This run uses the IHP SG13G2 PDK with a modified .lib file. The gates' delay, capacitance and power values were changed, so the results differ from those of the original IHP SG13G2. The other PDK files (.lef, .gds, wire RC) are unchanged.

`src/rtl/ctrl_pkg.sv`:
```
// ctrl_pkg: shared definitions for the multicycle ARM control unit.
//   - state_t       : 4-bit main FSM state encoding
//   - OP_*          : instr[27:26] instruction classes
//   - CMD_*         : data-processing cmd field values (instr[24:21])
//   - SRCB_*/RES_*/ALU_* : datapath select and ALU control encodings
//   - is_cmp()      : recognises the compare command
package ctrl_pkg;

  typedef enum logic [3:0] {
    S_FETCH    = 4'd0,
    S_DECODE   = 4'd1,
    S_MEMADR   = 4'd2,
    S_MEMREAD  = 4'd3,
    S_MEMWB    = 4'd4,
    S_MEMWRITE = 4'd5,
    S_EXECUTER = 4'd6,
    S_EXECUTEI = 4'd7,
    S_ALUWB    = 4'd8,
    S_BRANCH   = 4'd9
  } state_t;

  // Instruction class in instr[27:26]; 2'b11 is undefined and runs as a NOP.
  localparam logic [1:0] OP_DP  = 2'b00;
  localparam logic [1:0] OP_MEM = 2'b01;
  localparam logic [1:0] OP_BR  = 2'b10;

  localparam logic [3:0] CMD_AND = 4'b0000;
  localparam logic [3:0] CMD_SUB = 4'b0010;
  localparam logic [3:0] CMD_ADD = 4'b0100;
  localparam logic [3:0] CMD_CMP = 4'b1010;
  localparam logic [3:0] CMD_ORR = 4'b1100;

  localparam logic [1:0] SRCB_RM   = 2'b00;
  localparam logic [1:0] SRCB_IMM  = 2'b01;
  localparam logic [1:0] SRCB_FOUR = 2'b10;

  localparam logic [1:0] RES_ALUOUT = 2'b00;
  localparam logic [1:0] RES_DATA   = 2'b01;
  localparam logic [1:0] RES_ALU    = 2'b10;

  localparam logic [1:0] ALU_ADD = 2'b00;
  localparam logic [1:0] ALU_SUB = 2'b01;
  localparam logic [1:0] ALU_AND = 2'b10;
  localparam logic [1:0] ALU_ORR = 2'b11;

  function automatic logic is_cmp(input logic [3:0] cmd);
    return (cmd == CMD_CMP);
  endfunction

endpackage

```
`src/rtl/multicycle_controller_alu_decoder.sv`:
```
// alu_decoder: combinational ALU-control, flag-write and PC-write decode.
// Ports:
//   aluop      in  1  high in the EXECUTE states; otherwise the ALU adds
//   funct      in  5  instr[24:20]: [4:1]=cmd, [0]=S
//   rd         in  4  destination register
//   regw_raw   in  1  register write request from the FSM
//   alucontrol out 2  ALU operation
//   flagw      out 2  [1]=NZ write, [0]=CV write
//   pcs        out 1  PC write caused by a register write to r15
module alu_decoder
  import ctrl_pkg::*;
(
  input  logic       aluop,
  input  logic [4:0] funct,
  input  logic [3:0] rd,
  input  logic       regw_raw,
  output logic [1:0] alucontrol,
  output logic [1:0] flagw,
  output logic       pcs
);

  logic [1:0] w_alu;
  logic [1:0] w_flagw;

  // ALU operation and flag-write enables from the data-processing command.
  always_comb begin
    w_alu   = ALU_ADD;
    w_flagw = 2'b00;
    if (aluop) begin
      case (funct[4:1])
        CMD_ADD:          w_alu = ALU_ADD;
        CMD_SUB, CMD_CMP: w_alu = ALU_SUB;
        CMD_AND:          w_alu = ALU_AND;
        CMD_ORR:          w_alu = ALU_ORR;
        default:          w_alu = ALU_ADD;
      endcase
      // Logical ops leave C and V untouched, so only arithmetic updates CV.
      w_flagw[1] = funct[0];
      w_flagw[0] = funct[0] & ((w_alu == ALU_ADD) | (w_alu == ALU_SUB));
    end else begin
      w_alu   = ALU_ADD;
      w_flagw = 2'b00;
    end
  end

  assign alucontrol = w_alu;
  assign flagw      = w_flagw;
  assign pcs        = (rd == 4'd15) & regw_raw;

endmodule

```
`src/rtl/multicycle_controller.sv`:
```
// multicycle_controller: main FSM of the multicycle ARM control unit.
// Emits unconditioned strobes (pcs, regw, memw, flagw) for the condition
// stage, plus irwrite/nextpc and the datapath mux selects and ALU control.
// Ports:
//   clk, reset           rising-edge clock, synchronous active-high reset
//   op[1:0]              instr[27:26] instruction class
//   funct[5:0]           instr[25:20]: [5]=I, [4:1]=cmd, [0]=S/L
//   rd[3:0]              instr[15:12] destination register
//   pcs, regw, memw      PC / register / memory write requests
//   flagw[1:0]           NZ / CV flag write requests
//   nextpc, irwrite      PC+4 update and IR load (FETCH)
//   adrsrc, alusrca      memory address and ALU A selects
//   alusrcb, resultsrc   ALU B and result selects
//   alucontrol[1:0]      ALU operation
module multicycle_controller
  import ctrl_pkg::*;
#(
  parameter bit CMP_NOWRITE = 1'b1
) (
  input  logic       clk,
  input  logic       reset,
  input  logic [1:0] op,
  input  logic [5:0] funct,
  input  logic [3:0] rd,
  output logic       pcs,
  output logic       regw,
  output logic       memw,
  output logic [1:0] flagw,
  output logic       nextpc,
  output logic       irwrite,
  output logic       adrsrc,
  output logic       alusrca,
  output logic [1:0] alusrcb,
  output logic [1:0] resultsrc,
  output logic [1:0] alucontrol
);

  state_t     r_state;
  state_t     w_next_state;
  state_t     w_dec_state;

  logic       w_irwrite;
  logic       w_nextpc;
  logic       w_regw_raw;
  logic       w_memw;
  logic       w_branch;
  logic       w_aluop;
  logic       w_adrsrc;
  logic       w_alusrca;
  logic [1:0] w_alusrcb;
  logic [1:0] w_resultsrc;
  logic [1:0] w_alucontrol;
  logic [1:0] w_flagw;
  logic       w_pcs_dec;

  // State register; reset (and any abort) returns to FETCH.
  always_ff @(posedge clk) begin
    if (reset) begin
      r_state <= S_FETCH;
    end else begin
      r_state <= w_next_state;
    end
  end

  // While reset is held the selects show FETCH values regardless of r_state.
  assign w_dec_state = reset ? S_FETCH : r_state;

  // Next-state and Moore output decode.
  always_comb begin
    w_next_state = S_FETCH;
    w_irwrite    = 1'b0;
    w_nextpc     = 1'b0;
    w_regw_raw   = 1'b0;
    w_memw       = 1'b0;
    w_branch     = 1'b0;
    w_aluop      = 1'b0;
    w_adrsrc     = 1'b0;
    w_alusrca    = 1'b0;
    w_alusrcb    = SRCB_RM;
    w_resultsrc  = RES_ALUOUT;
    case (w_dec_state)
      S_FETCH: begin
        w_alusrca    = 1'b1;
        w_alusrcb    = SRCB_FOUR;
        w_resultsrc  = RES_ALU;
        w_irwrite    = 1'b1;
        w_nextpc     = 1'b1;
        w_next_state = S_DECODE;
      end
      S_DECODE: begin
        w_alusrca   = 1'b1;
        w_alusrcb   = SRCB_FOUR;
        w_resultsrc = RES_ALU;
        case (op)
          OP_MEM:  w_next_state = S_MEMADR;
          OP_DP:   w_next_state = funct[5] ? S_EXECUTEI : S_EXECUTER;
          OP_BR:   w_next_state = S_BRANCH;
          default: w_next_state = S_FETCH;
        endcase
      end
      S_MEMADR: begin
        w_alusrcb    = SRCB_IMM;
        w_next_state = funct[0] ? S_MEMREAD : S_MEMWRITE;
      end
      S_MEMREAD: begin
        w_adrsrc     = 1'b1;
        w_next_state = S_MEMWB;
      end
      S_MEMWB: begin
        w_resultsrc  = RES_DATA;
        w_regw_raw   = 1'b1;
        w_next_state = S_FETCH;
      end
      S_MEMWRITE: begin
        w_adrsrc     = 1'b1;
        w_memw       = 1'b1;
        w_next_state = S_FETCH;
      end
      S_EXECUTER: begin
        w_alusrcb    = SRCB_RM;
        w_aluop      = 1'b1;
        w_next_state = S_ALUWB;
      end
      S_EXECUTEI: begin
        w_alusrcb    = SRCB_IMM;
        w_aluop      = 1'b1;
        w_next_state = S_ALUWB;
      end
      S_ALUWB: begin
        w_resultsrc = RES_ALUOUT;
        // A compare only sets flags; optionally keep it off the register file.
        if (CMP_NOWRITE && is_cmp(funct[4:1])) begin
          w_regw_raw = 1'b0;
        end else begin
          w_regw_raw = 1'b1;
        end
        w_next_state = S_FETCH;
      end
      S_BRANCH: begin
        w_alusrcb    = SRCB_IMM;
        w_resultsrc  = RES_ALU;
        w_branch     = 1'b1;
        w_next_state = S_FETCH;
      end
      default: begin
        w_next_state = S_FETCH;
      end
    endcase
  end

  alu_decoder u_alu_decoder (
    .aluop      (w_aluop),
    .funct      (funct[4:0]),
    .rd         (rd),
    .regw_raw   (w_regw_raw),
    .alucontrol (w_alucontrol),
    .flagw      (w_flagw),
    .pcs        (w_pcs_dec)
  );

  // Strobes are suppressed in the reset cycle; selects pass through.
  assign pcs        = (w_pcs_dec | w_branch) & ~reset;
  assign regw       = w_regw_raw & ~reset;
  assign memw       = w_memw & ~reset;
  assign flagw      = w_flagw & {2{~reset}};
  assign nextpc     = w_nextpc & ~reset;
  assign irwrite    = w_irwrite & ~reset;
  assign adrsrc     = w_adrsrc;
  assign alusrca    = w_alusrca;
  assign alusrcb    = w_alusrcb;
  assign resultsrc  = w_resultsrc;
  assign alucontrol = w_alucontrol;

endmodule

```
`config.mk`:
```
export PLATFORM = ihp-sg13g2
export DESIGN_NAME = multicycle_controller
export DESIGN_NICKNAME = d
export VERILOG_FILES = /design/src/rtl/ctrl_pkg.sv /design/src/rtl/multicycle_controller_alu_decoder.sv /design/src/rtl/multicycle_controller.sv
export SDC_FILE = /design/constraint.sdc
export NUM_CORES = 1
export LEC_CHECK = 0
export ABC_CLOCK_PERIOD_IN_PS = 1800
export BUFFER_PORTS_ARGS = -buffer_cell sg13g2_buf_2
export CORE_AREA = 18 18 81 84
export CTS_BUF_LIST = sg13g2_buf_4 sg13g2_buf_8 sg13g2_buf_16
export DETAILED_ROUTE_END_ITERATION = 10
export DIE_AREA = 0 0 99 102
export HOLD_SLACK_MARGIN = 0.1
export LIB_FILES = /design/modified/sg13g2_stdcell_typ_1p20V_25C.lib
export PLACE_DENSITY = 0.43
export SLEW_MARGIN = 20
export SYNTH_ARGS = -nofsm -noshare
export SYNTH_HDL_FRONTEND = slang
export SYNTH_SLANG_ARGS = --single-unit
```
`constraint.sdc`:
```
create_clock -name clk -period 1.8 [get_ports clk]
set_clock_uncertainty 0.1 [all_clocks]
set_input_delay 0.54 -clock clk [delete_from_list [all_inputs] [get_ports clk]]
set_output_delay 0.54 -clock clk [all_outputs]
set_load 0.1 [all_outputs]
```
`ihp-sg13g2_excerpts/config.mk`:
```
# From ihp-sg13g2/config.mk (excerpt)
# The design's config.mk overrides what is set with ?=.
export DONT_USE_CELLS += \
sg13g2_lgcp_1 \
sg13g2_sighold \
sg13g2_slgcp_1 \
sg13g2_dfrbp_2
export MIN_ROUTING_LAYER    ?= Metal2
export MAX_ROUTING_LAYER    ?= Metal5
```
`ihp-sg13g2_excerpts/tech.lef`:
```
# From ihp-sg13g2/lef/sg13g2_tech.lef (excerpt)
LAYER Metal2
  TYPE ROUTING ;
  DIRECTION VERTICAL ;
  PITCH 0.48 ;
  WIDTH 0.20 ;
END Metal2
LAYER Metal3
  TYPE ROUTING ;
  DIRECTION HORIZONTAL ;
  PITCH 0.42 ;
  WIDTH 0.20 ;
END Metal3
LAYER Metal4
  TYPE ROUTING ;
  DIRECTION VERTICAL ;
  PITCH 0.48 ;
  WIDTH 0.20 ;
END Metal4
LAYER Metal5
  TYPE ROUTING ;
  DIRECTION HORIZONTAL ;
  PITCH 0.42 ;
  WIDTH 0.20 ;
END Metal5
# From ihp-sg13g2/lef/sg13g2_stdcell.lef (excerpt)
SITE CoreSite
  CLASS CORE ;
  SIZE 0.48 BY 3.78 ;
END CoreSite
```
`ihp-sg13g2_excerpts/setRC.tcl`:
```
# From ihp-sg13g2/setRC.tcl (excerpt)
# Resistance in kohm and capacitance in pF, per um of wire. Final timing uses extracted values instead.
set_layer_rc -layer Metal2 -resistance 2.53519E-03 -capacitance 1.69121E-04
set_layer_rc -layer Metal3 -resistance 1.54329E-03 -capacitance 1.82832E-04
set_layer_rc -layer Metal4 -resistance 6.31424E-04 -capacitance 1.66454E-04
set_layer_rc -layer Metal5 -resistance 6.84051E-04 -capacitance 8.57431E-05
set_wire_rc -signal -resistance 2.07259E-03 -capacitance 1.73072E-04
set_wire_rc -clock -resistance 2.48603E-03 -capacitance 1.44812E-04
```
`ihp-sg13g2_excerpts/modified/cells.lib`:
```
/* modified .lib (not the original values) */
/* Excerpt of the modified library that the flow read. It holds, for a selection of cell families,
   the type with the most total area after synthesis of run 1. It also covers part of the worst
   setup path after layout of run 1. Delay tables are given for some arcs of that path, cut to the
   rows and columns near its slews and loads. Further tables are examples, with their first few
   index points only. Other cells, attributes and tables are omitted. */
/* /design/modified/sg13g2_stdcell_typ_1p20V_25C.lib (modified) */
library (sg13g2_stdcell_typ_1p20V_25C) {
  delay_model : table_lookup;
  capacitive_load_unit (1,pf);
  leakage_power_unit : "1pW";
  time_unit : "1ns";
  voltage_unit : "1V";
  nom_voltage : 1.2;
  power_lut_template (POWER_7x7ds1) {
    variable_1 : input_transition_time;
    variable_2 : total_output_net_capacitance;
  }
  lu_table_template (TIMING_DELAY_7x7ds1) {
    variable_1 : input_net_transition;
    variable_2 : total_output_net_capacitance;
  }
  power_lut_template (passive_POWER_7x1ds1) {
    variable_1 : input_transition_time;
  }
  cell (sg13g2_a22oi_1) {
    area : 10.8486;
    cell_leakage_power : 148.586;
    pin (Y) {
      direction : "output";
      function : "!((A1*A2)+(B1*B2))";
      timing () {
        related_pin : "A1";
        timing_sense : negative_unate;
        timing_type : combinational;
        cell_rise (TIMING_DELAY_7x7ds1) {
          index_1 ("0.0186, 0.0966");
          index_2 ("0.001, 0.0234, 0.039");
          values ( \
            "0.043801, 0.150295, 0.22335", \
            "0.0664427, 0.177273, 0.25063" \
          );
        }
      }
    }
    pin (A1) {
      direction : "input";
      capacitance : 0.00397262;
    }
    pin (A2) {
      direction : "input";
      capacitance : 0.00396248;
    }
    pin (B1) {
      direction : "input";
      capacitance : 0.00388847;
    }
    pin (B2) {
      direction : "input";
      capacitance : 0.0038597;
    }
  }
  cell (sg13g2_and2_1) {
    area : 9.072;
    cell_leakage_power : 101.831;
    pin (X) {
      direction : "output";
      function : "(A*B)";
    }
    pin (A) {
      direction : "input";
      capacitance : 0.00246628;
    }
    pin (B) {
      direction : "input";
      capacitance : 0.00246004;
    }
  }
  cell (sg13g2_and2_2) {
    area : 10.8864;
    pin (X) {
      direction : "output";
      function : "(A*B)";
      timing () {
        related_pin : "B";
        timing_sense : positive_unate;
        timing_type : combinational;
        cell_rise (TIMING_DELAY_7x7ds1) {
          index_1 ("0.0186, 0.0966, 0.174");
          index_2 ("0.001, 0.0468, 0.078");
          values ( \
            "0.0561481, 0.106742, 0.13536", \
            "0.0779909, 0.129043, 0.157696", \
            "0.0939952, 0.146188, 0.174874" \
          );
        }
      }
    }
    pin (A) {
      direction : "input";
      capacitance : 0.00246248;
    }
    pin (B) {
      direction : "input";
      capacitance : 0.00247662;
    }
  }
  cell (sg13g2_buf_16) {
    area : 45.36;
    cell_leakage_power : 1260.7;
    pin (X) {
      direction : "output";
      function : "A";
      internal_power () {
        related_pin : "A";
        rise_power (POWER_7x7ds1) {
          index_1 ("0.0186, 0.0966");
          index_2 ("0.001, 0.3744, 0.624");
          values ( \
            "0.0644578, 0.0717308, 0.0722156", \
            "0.0634442, 0.0684923, 0.0701677" \
          );
        }
      }
    }
    pin (A) {
      direction : "input";
      capacitance : 0.0197779;
    }
  }
  cell (sg13g2_buf_2) {
    area : 9.072;
    pin (X) {
      direction : "output";
      function : "A";
      timing () {
        related_pin : "A";
        timing_sense : positive_unate;
        timing_type : combinational;
        cell_rise (TIMING_DELAY_7x7ds1) {
          index_1 ("0.0186, 0.0966");
          index_2 ("0.0468, 0.078, 0.1296, 0.216");
          values ( \
            "0.108534, 0.146172, 0.208049, 0.311591", \
            "0.141662, 0.179258, 0.241093, 0.344435" \
          );
        }
      }
    }
    pin (A) {
      direction : "input";
      capacitance : 0.00303834;
    }
  }
  cell (sg13g2_dfrbpq_1) {
    area : 48.9888;
    cell_leakage_power : 607.514;
    pin (Q) {
      direction : "output";
      function : "IQ";
      timing () {
        related_pin : "CLK";
        timing_sense : non_unate;
        timing_type : rising_edge;
        cell_rise (TIMING_DELAY_7x7ds1) {
          index_1 ("0.0186, 0.0966");
          index_2 ("0.001, 0.0234, 0.039");
          values ( \
            "0.112545, 0.15952, 0.190708", \
            "0.139596, 0.186985, 0.218256" \
          );
        }
      }
    }
    pin (CLK) {
      direction : "input";
      capacitance : 0.00276968;
      internal_power () {
        rise_power (passive_POWER_7x1ds1) {
          index_1 ("0.0186, 0.0966, 0.174");
          values ( \
            "0.0112677, 0.0108737, 0.0109006" \
          );
        }
      }
    }
    pin (D) {
      direction : "input";
      capacitance : 0.00141962;
    }
    pin (RESET_B) {
      direction : "input";
      capacitance : 0.00508666;
    }
    ff (IQ,IQN) {
      clear : "RESET_B'";
      clocked_on : "CLK";
      next_state : "D";
    }
  }
  cell (sg13g2_inv_1) {
    area : 5.4432;
    cell_leakage_power : 54.1828;
    pin (Y) {
      direction : "output";
      function : "!(A)";
      timing () {
        related_pin : "A";
        timing_sense : negative_unate;
        timing_type : combinational;
        cell_rise (TIMING_DELAY_7x7ds1) {
          index_1 ("0.0186, 0.0966, 0.174");
          index_2 ("0.001, 0.0234, 0.039");
          values ( \
            "0.0125445, 0.0517871, 0.0781636", \
            "0.0242984, 0.0777012, 0.105129", \
            "0.0301702, 0.0982283, 0.128855" \
          );
        }
      }
    }
    pin (A) {
      direction : "input";
      capacitance : 0.00298215;
    }
  }
  cell (sg13g2_mux2_1) {
    area : 18.144;
    cell_leakage_power : 285.753;
    pin (X) {
      direction : "output";
      function : "(!S*A0)+(S*A1)";
      timing () {
        related_pin : "A0";
        timing_sense : positive_unate;
        timing_type : combinational;
        cell_rise (TIMING_DELAY_7x7ds1) {
          index_1 ("0.0186, 0.0966");
          index_2 ("0.001, 0.0234");
          values ( \
            "0.0590995, 0.111927", \
            "0.0856657, 0.138743" \
          );
        }
      }
    }
    pin (A0) {
      direction : "input";
      capacitance : 0.00400399;
    }
    pin (A1) {
      direction : "input";
      capacitance : 0.00415384;
    }
    pin (S) {
      direction : "input";
      capacitance : 0.00727245;
    }
  }
  cell (sg13g2_nand2b_1) {
    area : 9.072;
    pin (Y) {
      direction : "output";
      function : "!(!A_N*B)";
      timing () {
        related_pin : "A_N";
        timing_sense : positive_unate;
        timing_type : combinational;
        cell_fall (TIMING_DELAY_7x7ds1) {
          index_1 ("0.0186, 0.0966, 0.174");
          index_2 ("0.001, 0.0234");
          values ( \
            "0.0350842, 0.0888642", \
            "0.0531205, 0.107233", \
            "0.0643104, 0.118589" \
          );
        }
      }
    }
    pin (A_N) {
      direction : "input";
      capacitance : 0.00221976;
    }
    pin (B) {
      direction : "input";
      capacitance : 0.00299512;
    }
  }
  cell (sg13g2_nand3b_1) {
    area : 12.7008;
    cell_leakage_power : 130.488;
    pin (Y) {
      direction : "output";
      function : "!(!A_N*B*C)";
    }
    pin (A_N) {
      direction : "input";
      capacitance : 0.00220033;
    }
    pin (B) {
      direction : "input";
      capacitance : 0.00294336;
    }
    pin (C) {
      direction : "input";
      capacitance : 0.00295994;
    }
  }
  cell (sg13g2_nor2b_1) {
    area : 9.072;
    cell_leakage_power : 95.0883;
    pin (Y) {
      direction : "output";
      function : "!(A+!B_N)";
      internal_power () {
        related_pin : "B_N";
        rise_power (POWER_7x7ds1) {
          index_1 ("0.0186, 0.0966");
          index_2 ("0.001, 0.0234");
          values ( \
            "0.00305609, 0.00317324", \
            "0.0029863, 0.00313626" \
          );
        }
      }
    }
    pin (A) {
      direction : "input";
      capacitance : 0.00286501;
    }
    pin (B_N) {
      direction : "input";
      capacitance : 0.00222061;
    }
  }
  cell (sg13g2_nor2b_2) {
    area : 12.7008;
    pin (Y) {
      direction : "output";
      function : "!(A+!B_N)";
      timing () {
        related_pin : "A";
        timing_sense : negative_unate;
        timing_type : combinational;
        cell_rise (TIMING_DELAY_7x7ds1) {
          index_1 ("0.0186, 0.0966");
          index_2 ("0.001, 0.0468");
          values ( \
            "0.0215053, 0.116843", \
            "0.0359137, 0.14157" \
          );
        }
      }
    }
    pin (A) {
      direction : "input";
      capacitance : 0.00555822;
    }
    pin (B_N) {
      direction : "input";
      capacitance : 0.00262686;
    }
  }
  cell (sg13g2_o21ai_1) {
    area : 9.072;
    cell_leakage_power : 172.23;
    pin (Y) {
      direction : "output";
      function : "!((A1+A2)*B1)";
      timing () {
        related_pin : "A1";
        timing_sense : negative_unate;
        timing_type : combinational;
        cell_rise (TIMING_DELAY_7x7ds1) {
          index_1 ("0.0186, 0.0966");
          index_2 ("0.001, 0.0234, 0.039");
          values ( \
            "0.0401049, 0.134176, 0.19859", \
            "0.057209, 0.153619, 0.218203" \
          );
        }
      }
    }
    pin (A1) {
      direction : "input";
      capacitance : 0.00370871;
    }
    pin (A2) {
      direction : "input";
      capacitance : 0.00367466;
    }
    pin (B1) {
      direction : "input";
      capacitance : 0.00353059;
    }
  }
  cell (sg13g2_or2_1) {
    area : 9.072;
    cell_leakage_power : 102.257;
    pin (X) {
      direction : "output";
      function : "(A+B)";
      timing () {
        related_pin : "A";
        timing_sense : positive_unate;
        timing_type : combinational;
        cell_rise (TIMING_DELAY_7x7ds1) {
          index_1 ("0.0186, 0.0966");
          index_2 ("0.001, 0.0234");
          values ( \
            "0.040584, 0.0880855", \
            "0.0673419, 0.11522" \
          );
        }
      }
    }
    pin (A) {
      direction : "input";
      capacitance : 0.00306125;
    }
    pin (B) {
      direction : "input";
      capacitance : 0.00284843;
    }
  }
  cell (sg13g2_tiehi) {
    area : 7.2576;
    cell_leakage_power : 59.2274;
    pin (L_HI) {
      direction : "output";
      function : "1";
    }
  }
  cell (sg13g2_xnor2_1) {
    area : 14.5152;
    cell_leakage_power : 210.348;
    pin (Y) {
      direction : "output";
      function : "!(A^B)";
      timing () {
        related_pin : "A";
        timing_sense : non_unate;
        timing_type : combinational;
        cell_rise (TIMING_DELAY_7x7ds1) {
          index_1 ("0.0186, 0.0966");
          index_2 ("0.001, 0.0234, 0.039");
          values ( \
            "0.0391652, 0.134219, 0.19897", \
            "0.0589952, 0.15738, 0.222393" \
          );
        }
      }
    }
    pin (A) {
      direction : "input";
      capacitance : 0.00820781;
    }
    pin (B) {
      direction : "input";
      capacitance : 0.00742893;
    }
  }
}
```
# results with the modified .lib
# Cells and area after synthesis of run 1, for the excerpt's cell types
[synth_cell_usage]
columns = ["cell_type", "count", "total_area_um2"]
rows = [
  ["dfrbpq_1", 4, 196.0],
  ["nor2b_1", 7, 63.5],
  ["buf_16", 1, 45.4],
  ["nand3b_1", 3, 38.1],
  ["nor2b_2", 3, 38.1],
  ["or2_1", 4, 36.3],
  ["a22oi_1", 3, 32.5],
  ["xnor2_1", 2, 29.0],
  ["and2_1", 3, 27.2],
  ["o21ai_1", 3, 27.2],
  ["inv_1", 4, 21.8],
  ["mux2_1", 1, 18.1],
  ["nand2b_1", 2, 18.1],
  ["buf_2", 1, 9.1],
  ["tiehi", 1, 7.3],
  ["types not in the excerpt (12)", 23, 252.2],
  ["total", 65, 859.9],
]

# Cell delays on the worst setup path of the routed design of run 1
# Loads are pin plus wire capacitance. Wire resistance can move a delay away from a plain table lookup.
[layout_launch]
kind = "input to output"
input_arrival_ns = 0.5400
[layout_arcs]
columns = ["cell_type", "pins", "edge_in_out", "wire_delay_in_ns", "input_slew_ns", "output_load_pF", "arc_delay_ns"]
rows = [
  ["buf_2", "A -> X", "fall -> fall", 0.0001, 0.0001, 0.0220, 0.0690],
  ["nand2b_1", "A_N -> Y", "fall -> fall", 0.0002, 0.0386, 0.0198, 0.0849],
  ["nor2b_2", "A -> Y", "fall -> rise", 0.0002, 0.0743, 0.0140, 0.0609],
  ["and2_2", "B -> X", "rise -> rise", 0.0002, 0.0564, 0.0085, 0.0751],
  ["nor2b_2", "B_N -> Y", "rise -> rise", 0.0001, 0.0234, 0.0036, 0.0620],
  ["buf_2", "A -> X", "rise -> rise", 0.0000, 0.0248, 0.1027, 0.1774],
]
[layout_path_end]
arrival_ns = 1.0714
t_required_ns = 1.1600
slack_ns = 0.0886

# results with the modified .lib
==> impl_metrics.toml, run 1 <==
[placement]
place.detailed.hpwl_um = 1891
pre_cts_slack_ns = 0.08118
place_area_mm2 = 0.001107
io_buffers = 28
gp_congestion = 0.5612

[yosys]
synth-seq-cells = 4
synth_area_leader_cell = "dfrbpq_1"
synth_comb_area_leader = "simple AND/OR/NAND/NOR gates"
yosysTopAreaCellShare = 0.2279
yosys_warnings = 1
synth_area_um2 = 860.0
syn-instance-count = 65
synth_mux_area_frac = 0.02110
synthTopCellsByArea = "dfrbpq_1 23%, nor2b_1 7.4%, buf_16 5.3%"
yosys.area_share.simple = 0.4853
ys_seq_area_frac = 0.2279
syn_avg_cell_area_um2 = 13.23
synth_compound_area_frac = 0.09060
synth.distinct_cells = 27
synth_xor_area_frac = 0.03376

[die]
dieArea_mm2 = 0.01010
start_util = 0.2145
pin_count = 29
taps = 0
row_count = 17
coreArea_mm2 = 0.004010
die_w_um = 99
die_y_um = 102

[cells_and_area]
area_growth_pct = 33.76
drive_gt1_frac = 0.4286
layout.filler_cells = 290
fin_nets = 114
largest_register_ff_count = 4
regMostFlops = "r_state"
top_regs = "r_state x4"
fin_area_mm2 = 0.001150
antennaDiodeCount = 0

[critical_path]
worstPathMaxFanout = 5
end_kind = "output pin"
worstReg2RegEnd = "r_state[0]"
critPathLaunch = "reset"
cp-start-kind = "input pin"
crit_chain = "buf_2, nand2b_1, nor2b_2, and2_2, nor2b_2, buf_2"
worstPathRequired_ns = 1.16
arrival_ns = 1.07
r2r_start = "r_state[2]"
r2r_cells = 5
slowest_stage = "buf_2"
regToRegSetupSlack_ns = 1.04
crit_path_max_incr_delay_ns = 0.18
path_class = "in -> out"

[grt]
grt_max_degree = 8
grt-ovfl-total = 0
antenna_found_initial = 0
first_global_vias = 591
grt_use_total = 0.03338
grt_pass1_wl_um = 3657

[power_and_ir_drop]
p_comb_frac = 0.363
p_per_area_mw_per_mm2 = 301.6
p_int_uw = 221.3
pwr-share-seq = 0.410
swShare = 0.3616
clockPowerShare = 0.227
max-vdd-ir-drop_uv = 1126
p_leak_nw = 184.0
power_switching_uw = 125.4

[timing]
slew_viol_final = 0
fin_ws_ns = 0.08858
rsz0062_at_grt = "no"
worst_hold_slack_ns = 0.1495
fin_crit_sh = 0.9508
setup_violations = 0
tightestPinTransition_ns = 0.1921
drv_fanout = 0
setup-tns-final_ns = 0
max_freq_mhz = 584.3
relSlewSlack = 0.9234
fin_crit_ns = 1.711
hold_violations = 0

[clock_network]
clockRootBuffer = "buf_4"
cts.sinks = 4
htreeDepth = 1
clockBufferDepth = 2
post_cts_resize_count = 0
postCtsSetupBuffers = 0
cts_tree = "built"
clkLatencyLatePin_ns = 0.13
cts_made_buffers = 3
path_clk_slew_ns = 0.02
cts_hold_buffers = 0

[run_status]
status = "complete, no violations"

[route]
drt_iter0_drc = 19
wl_per_cell_um = 22.09
wl_um = 2165
drt-metal2-wl_um = 1051
drt_first_pass_iters = 3
route.metal3.wl_um = 1114
drtAntennaViolNets = 0
vias_per_cell = 5.133
drcViolationCount = 0
via_count = 503
top_layer_used = "Metal3"
route.metal4.wl_um = 0

[hold_path]
min_from = "r_state[3]"
hold_path_class = "reg -> reg"
holdPathEnd = "r_state[0]"
hold_path_depth = 1

[flow_run]
maxCapViolCount = 0
## per-stage QoR
stage,instances,total power [mW],util
after floorplan,68,0.2461,-
after global placement,95,0.2697,0.2760
after detailed placement,95,0.2692,0.2760
after CTS,98,0.3511,0.2869
after global routing,98,0.3684,0.2869
final,98,0.3469,0.2869
## final cells by class
class	count	area, um2	share of cell area
clock buffers	3	43.55	0.03785
inverters	4	21.77	0.01893
multi-input cells	51	577.0	0.5016
repair buffers	32	283.0	0.2461
flip-flops and latches	4	196.0	0.1703
tie cells	4	29.03	0.02524
## worst max-delay path by stage
stage | endpoint | slack [ns] | cells after the start
3_5_place_dp | flagw[0] | 0.08 | 6
3_3_place_gp | flagw[0] | 0.08 | 6
6_report | flagw[0] | 0.09 | 6
4_1_cts | flagw[0] | 0.08 | 6
2_1_floorplan | pcs | -0.24 | 4
5_1_grt | flagw[0] | 0.05 | 6
## power groups by stage
stage               logic (mW)  clock network, mW  registers [mW]
CTS                      0.126             0.0822           0.143
global route             0.134             0.0901           0.144
global placement         0.126                  0           0.144
finish                   0.126             0.0788           0.142
floorplan                0.107                  0           0.139
detailed placement       0.126                  0           0.143
## critical path, delay by kind of cell
family | cells | cell delay (ns)
AND/OR/NAND/NOR | 4 | 0.28
buffers and inverters | 2 | 0.25
## cells in the final DEF, fill, tap and decap left out, drive strengths merged, types with 4 or more instances in the layout
cell type,synthesis,layout
tiehi,1,4
buf,5,35
or2,4,4
dfrbpq,4,4
inv,4,4
nor2b,10,10
nor4,5,5
nor2,5,5
## per-layer routing
metal	vias up	GRT usage
Metal4	0	0
Metal3	0	0.05909
Metal2	217	0.07569
Metal5	-	0
Metal1	286	-
## synth_stat cells
| master | number |
|---|---|
| o21ai_1 | 3 |
| mux2_1 | 1 |
| dfrbpq_1 | 4 |
| nor4_2 | 2 |
| or2_1 | 4 |
| nand2_1 | 2 |
| buf_1 | 2 |
| buf_2 | 1 |
| xnor2_1 | 2 |
| nand3b_1 | 3 |
| nand2b_1 | 2 |
| tiehi | 1 |
| nor2_2 | 1 |
| nor2_1 | 4 |
| and4_1 | 1 |
| a22oi_1 | 3 |
| a21oi_1 | 2 |
| inv_1 | 4 |
| nor2b_1 | 7 |
| nor4_1 | 3 |
| nor3_1 | 3 |
| buf_16 | 1 |
| nand4_1 | 1 |
| and2_1 | 3 |
| nor2b_2 | 3 |
| buf_8 | 1 |
| and3_1 | 1 |
## logic make-up (layout without fill, tap and decap cells)
family                    count (synthesis)  after routing
AOI/OAI and AO/OA                         8              8
xor gates and xnor gates                  2              2
buffers and inverters                     9             39
DFF                                       4              4
muxes                                     1              1
other                                     1              4
and+or+nand+nor                          40             40
Note: power is estimated with default switching activity, not from simulation.
==> inputs of run 2 (changes only) <==
- MAX_ROUTING_LAYER: unset -> Metal4
# results with the modified .lib
==> run 2 against run 1 <==
Effect of this change: sequential power about the same; routed wire length is the same; clock power hardly changed; sequential share of layout area stayed put; register-to-register slack is essentially flat; first-iteration DRC count down 5.3%; final area unchanged; via count is 1.2% higher; critical path depth unchanged; sequential cell count is the same; combinational power about the same; critical endpoint unchanged.
==> impl_metrics.toml, run 2 (same netlist as run 1, synthesis figures left out) <==
[hold_path]
min_from = "r_state[3]"
hold_path_depth = 1
hold_path_class = "reg -> reg"
holdPathEnd = "r_state[0]"

[clock_network]
htreeDepth = 1
postCtsSetupBuffers = 0
clockBufferDepth = 2
cts.sinks = 4
cts_tree = "built"
post_cts_resize_count = 0
cts_hold_buffers = 0
cts_made_buffers = 3
path_clk_slew_ns = 0.02
clkLatencyLatePin_ns = 0.13
clockRootBuffer = "buf_4"

[grt]
first_global_vias = 594
grt_use_total = 0.04608
grt_pass1_wl_um = 3650
antenna_found_initial = 0
grt_max_degree = 8
grt-ovfl-total = 0

[route]
drt_iter0_drc = 18
route.metal3.wl_um = 1113
drt-metal2-wl_um = 1052
wl_um = 2165
drt_first_pass_iters = 4
via_count = 509
drtAntennaViolNets = 0
vias_per_cell = 5.194
drcViolationCount = 0
route.metal4.wl_um = 0
wl_per_cell_um = 22.09

[timing]
tightestPinTransition_ns = 0.1899
setup-tns-final_ns = 0
max_freq_mhz = 583.3
setup_violations = 0
hold_violations = 0
relSlewSlack = 0.9242
slew_viol_final = 0
fin_crit_sh = 0.9524
drv_fanout = 0
fin_crit_ns = 1.714
rsz0062_at_grt = "no"

[die]
die_w_um = 99
row_count = 17
taps = 0
start_util = 0.2145
pin_count = 29
dieArea_mm2 = 0.01010
die_y_um = 102
coreArea_mm2 = 0.004010

[cells_and_area]
antennaDiodeCount = 0
fin_nets = 114
regMostFlops = "r_state"
area_growth_pct = 33.76
largest_register_ff_count = 4
layout.filler_cells = 290
drive_gt1_frac = 0.4286
final_cell_mix = "28 x buf_2, 6 x nor2b_1"
utilization = 0.2869
top_regs = "r_state x4"
final_common_cell = "buf_2"
fin_area_mm2 = 0.001150

[placement]
gp_congestion = 0.7039
place_area_mm2 = 0.001107
io_buffers = 28
place.detailed.hpwl_um = 1891

[run_status]
status = "complete, no violations"

[critical_path]
worstReg2RegEnd = "r_state[0]"
worstPathMaxFanout = 5
arrival_ns = 1.07
cp-start-kind = "input pin"
regToRegSetupSlack_ns = 1.05
worstPathRequired_ns = 1.16
r2r_start = "r_state[2]"
end_kind = "output pin"
path_class = "in -> out"
r2r_cells = 5

[power_and_ir_drop]
p_leak_nw = 184.0
max-vdd-ir-drop_uv = 1125
p_per_area_mw_per_mm2 = 301.6

[flow_run]
maxCapViolCount = 0
## run 2: area by class of cell
class,instances,area (um2),area share
clock buffer,3,43.55,0.03785
sequential,4,196.0,0.1703
timing repair buffer,32,283.0,0.2461
tie,4,29.03,0.02524
multi-input combinational,51,577.0,0.5016
inverter,4,21.77,0.01893
## run 2: worst max-delay path, stage by stage
cell      delay (ns)
buf_2           0.07
nand2b_1        0.09
nor2b_2         0.06
and2_2          0.08
nor2b_2         0.06
buf_2           0.18
## run 2: worst max path at each step
stage	endpoint	cells past startpoint	slack (ns)	start
after floorplan	pcs	4	-0.24	reset
after global placement	flagw[0]	6	0.08	reset
after detailed placement	flagw[0]	6	0.08	reset
after CTS	flagw[0]	6	0.08	reset
after global routing	flagw[0]	6	0.05	reset
final	flagw[0]	6	0.09	reset
## run 2: power by group
group / internal [mW] / switching (mW) / total [mW]
combinational: 0.0356 / 0.0902 / 0.126
clock: 0.0532 / 0.0254 / 0.0788
sequential: 0.132 / 0.00989 / 0.142
total: 0.221 / 0.126 / 0.347
## run 2: metrics by stage
stage | setup slack (ns) | instances | hold WS (ns) | power, mW
2_1_floorplan | -0.2420 | 68 | 0.1283 | 0.2461
3_3_place_gp | 0.07762 | 95 | 0.1441 | 0.2697
3_5_place_dp | 0.08118 | 95 | 0.1444 | 0.2692
4_1_cts | 0.07964 | 98 | 0.1489 | 0.3511
5_1_grt | 0.05213 | 98 | 0.1690 | 0.3684
6_report | 0.08574 | 98 | 0.1490 | 0.3470
## run 2: routing by layer
layer / global-route usage / part of all wire
Metal5: - / 0
Metal4: 0 / 0
Metal3: 0.05909 / 0.51
Metal2: 0.07569 / 0.49
==> inputs of run 3 (changes only) <==
- CELL_PAD_IN_SITES_DETAIL_PLACEMENT: unset -> 0
- CELL_PAD_IN_SITES_GLOBAL_PLACEMENT: unset -> 1
- PLACE_DENSITY: 0.43 -> 0.56
# results with the modified .lib
==> run 3 against run 2 <==
Effect of this change: worst setup slack worse by 0.0051 ns; critical endpoint unchanged; final cell count unchanged; clock power down 2%; maximum frequency down 0.30%.
==> impl_metrics.toml, run 3 (same netlist as run 1, synthesis figures left out) <==
[cells_and_area]
largest_register_ff_count = 4
final_cell_mix = "28 x buf_2, 6 x nor2b_1"
regMostFlops = "r_state"
utilization = 0.2869
fin_nets = 114
top_regs = "r_state x4"
drive_gt1_frac = 0.4286
final_common_cell = "buf_2"
antennaDiodeCount = 0
stdcell_count = 98
fin_area_mm2 = 0.001150
area_growth_pct = 33.76

[clock_network]
clockRootBuffer = "buf_4"
clkLatencyLatePin_ns = 0.13
cts_hold_buffers = 0
htreeDepth = 1
clockBufferDepth = 2
post_cts_resize_count = 0
cts.sinks = 4
postCtsSetupBuffers = 0
cts_made_buffers = 3
path_clk_slew_ns = 0.02
cts_tree = "built"

[hold_path]
min_from = "r_state[1]"
holdPathEnd = "r_state[1]"
hold_path_class = "reg -> reg"
hold_path_depth = 2

[grt]
grt_max_degree = 9
antenna_found_initial = 0
grt-ovfl-total = 0
grt_pass1_wl_um = 3441
first_global_vias = 533
grt_use_total = 0.04348

[route]
wl_per_cell_um = 22.00
drt-metal2-wl_um = 1133
drt_iter0_drc = 9
drt_first_pass_iters = 2
via_count = 499
vias_per_cell = 5.092
route.metal3.wl_um = 1022
route.metal4.wl_um = 0
drtAntennaViolNets = 0
wl_um = 2156
drcViolationCount = 0

[timing]
relSlewSlack = 0.9248
fin_crit_sh = 0.9552
slew_viol_final = 0
rsz0062_at_grt = "no"
setup_violations = 0
fin_ws_ns = 0.08065
worst_hold_slack_ns = 0.1414
hold_violations = 0
fin_crit_ns = 1.719
max_freq_mhz = 581.6
setup-tns-final_ns = 0
tightestPinTransition_ns = 0.1885
drv_fanout = 0

[power_and_ir_drop]
clockPowerShare = 0.224
pwr-share-seq = 0.411
p_int_uw = 221.3
max-vdd-ir-drop_uv = 1748
power_uw = 344.3
power_switching_uw = 122.8
p_comb_frac = 0.364
p_per_area_mw_per_mm2 = 299.3
p_leak_nw = 182.8
swShare = 0.3566

[critical_path]
path_class = "in -> out"
path_depth = 6
r2r_cells = 4
worstReg2RegEnd = "r_state[0]"
cp-start-kind = "input pin"
worstPathMaxFanout = 7
path_buf_inv = 2
slowest_stage = "buf_2"
regToRegSetupSlack_ns = 1.09
critPathTopFamily = "simple AND/OR/NAND/NOR gates"
crit_chain = "buf_2, nand2b_1, nor2b_2, and2_2, nor2b_2, buf_2"
crit_path_max_incr_delay_ns = 0.18
end_kind = "output pin"
worstPathRequired_ns = 1.16
arrival_ns = 1.08
r2r_start = "r_state[0]"

[die]
pin_count = 29
dieArea_mm2 = 0.01010
die_y_um = 102
taps = 0
coreArea_mm2 = 0.004010
row_count = 17
start_util = 0.2145
die_w_um = 99

[flow_run]
maxCapViolCount = 0

[placement]
gp_congestion = 0.6575
pre_cts_slack_ns = 0.07678
io_buffers = 28
place_area_mm2 = 0.001107
place.detailed.hpwl_um = 1889
placed_cells = 95

[run_status]
status = "complete, no violations"
[run 3: power by group through the flow]
stage                     sequential [mW]  clock, mW  combinational (mW)
final                               0.142     0.0773               0.125
after global placement              0.143          0               0.126
after global routing                0.142     0.0847               0.134
after CTS                           0.142     0.0792               0.126
after floorplan                     0.139          0               0.107
after detailed placement            0.143          0               0.126
[run 3: worst max-delay path by stage]
stage,startpoint,end,slack [ns]
detailed placement,reset,flagw[0],0.08
global placement,reset,irwrite,0.08
finish,reset,flagw[0],0.08
CTS,reset,flagw[0],0.07
floorplan,reset,pcs,-0.24
global route,reset,nextpc,0.04
[run 3: per-layer routing]
layer	up-vias	GRT usage	share of wire
Metal1	285	-	-
Metal2	212	0.07710	0.53
Metal3	2	0.05128	0.47
Metal4	0	0	0
Metal5	-	-	0
[run 3: worst min-delay path, delay by kind of cell, from the launching register on]
family             cells  cell delay (ns)
and+or+nand+nor        1             0.02
AOI/OAI and AO/OA      1             0.05
DFF                    1             0.14
[run 3: final cells by class]
type / count / area, um2
Multi-Input combinational cell: 51 / 577.0
Sequential cell: 4 / 196.0
Clock buffer: 3 / 43.55
Fill cell: 295 / 2859
Tie cell: 4 / 29.03
Inverter: 4 / 21.77
Timing Repair Buffer: 32 / 283.0
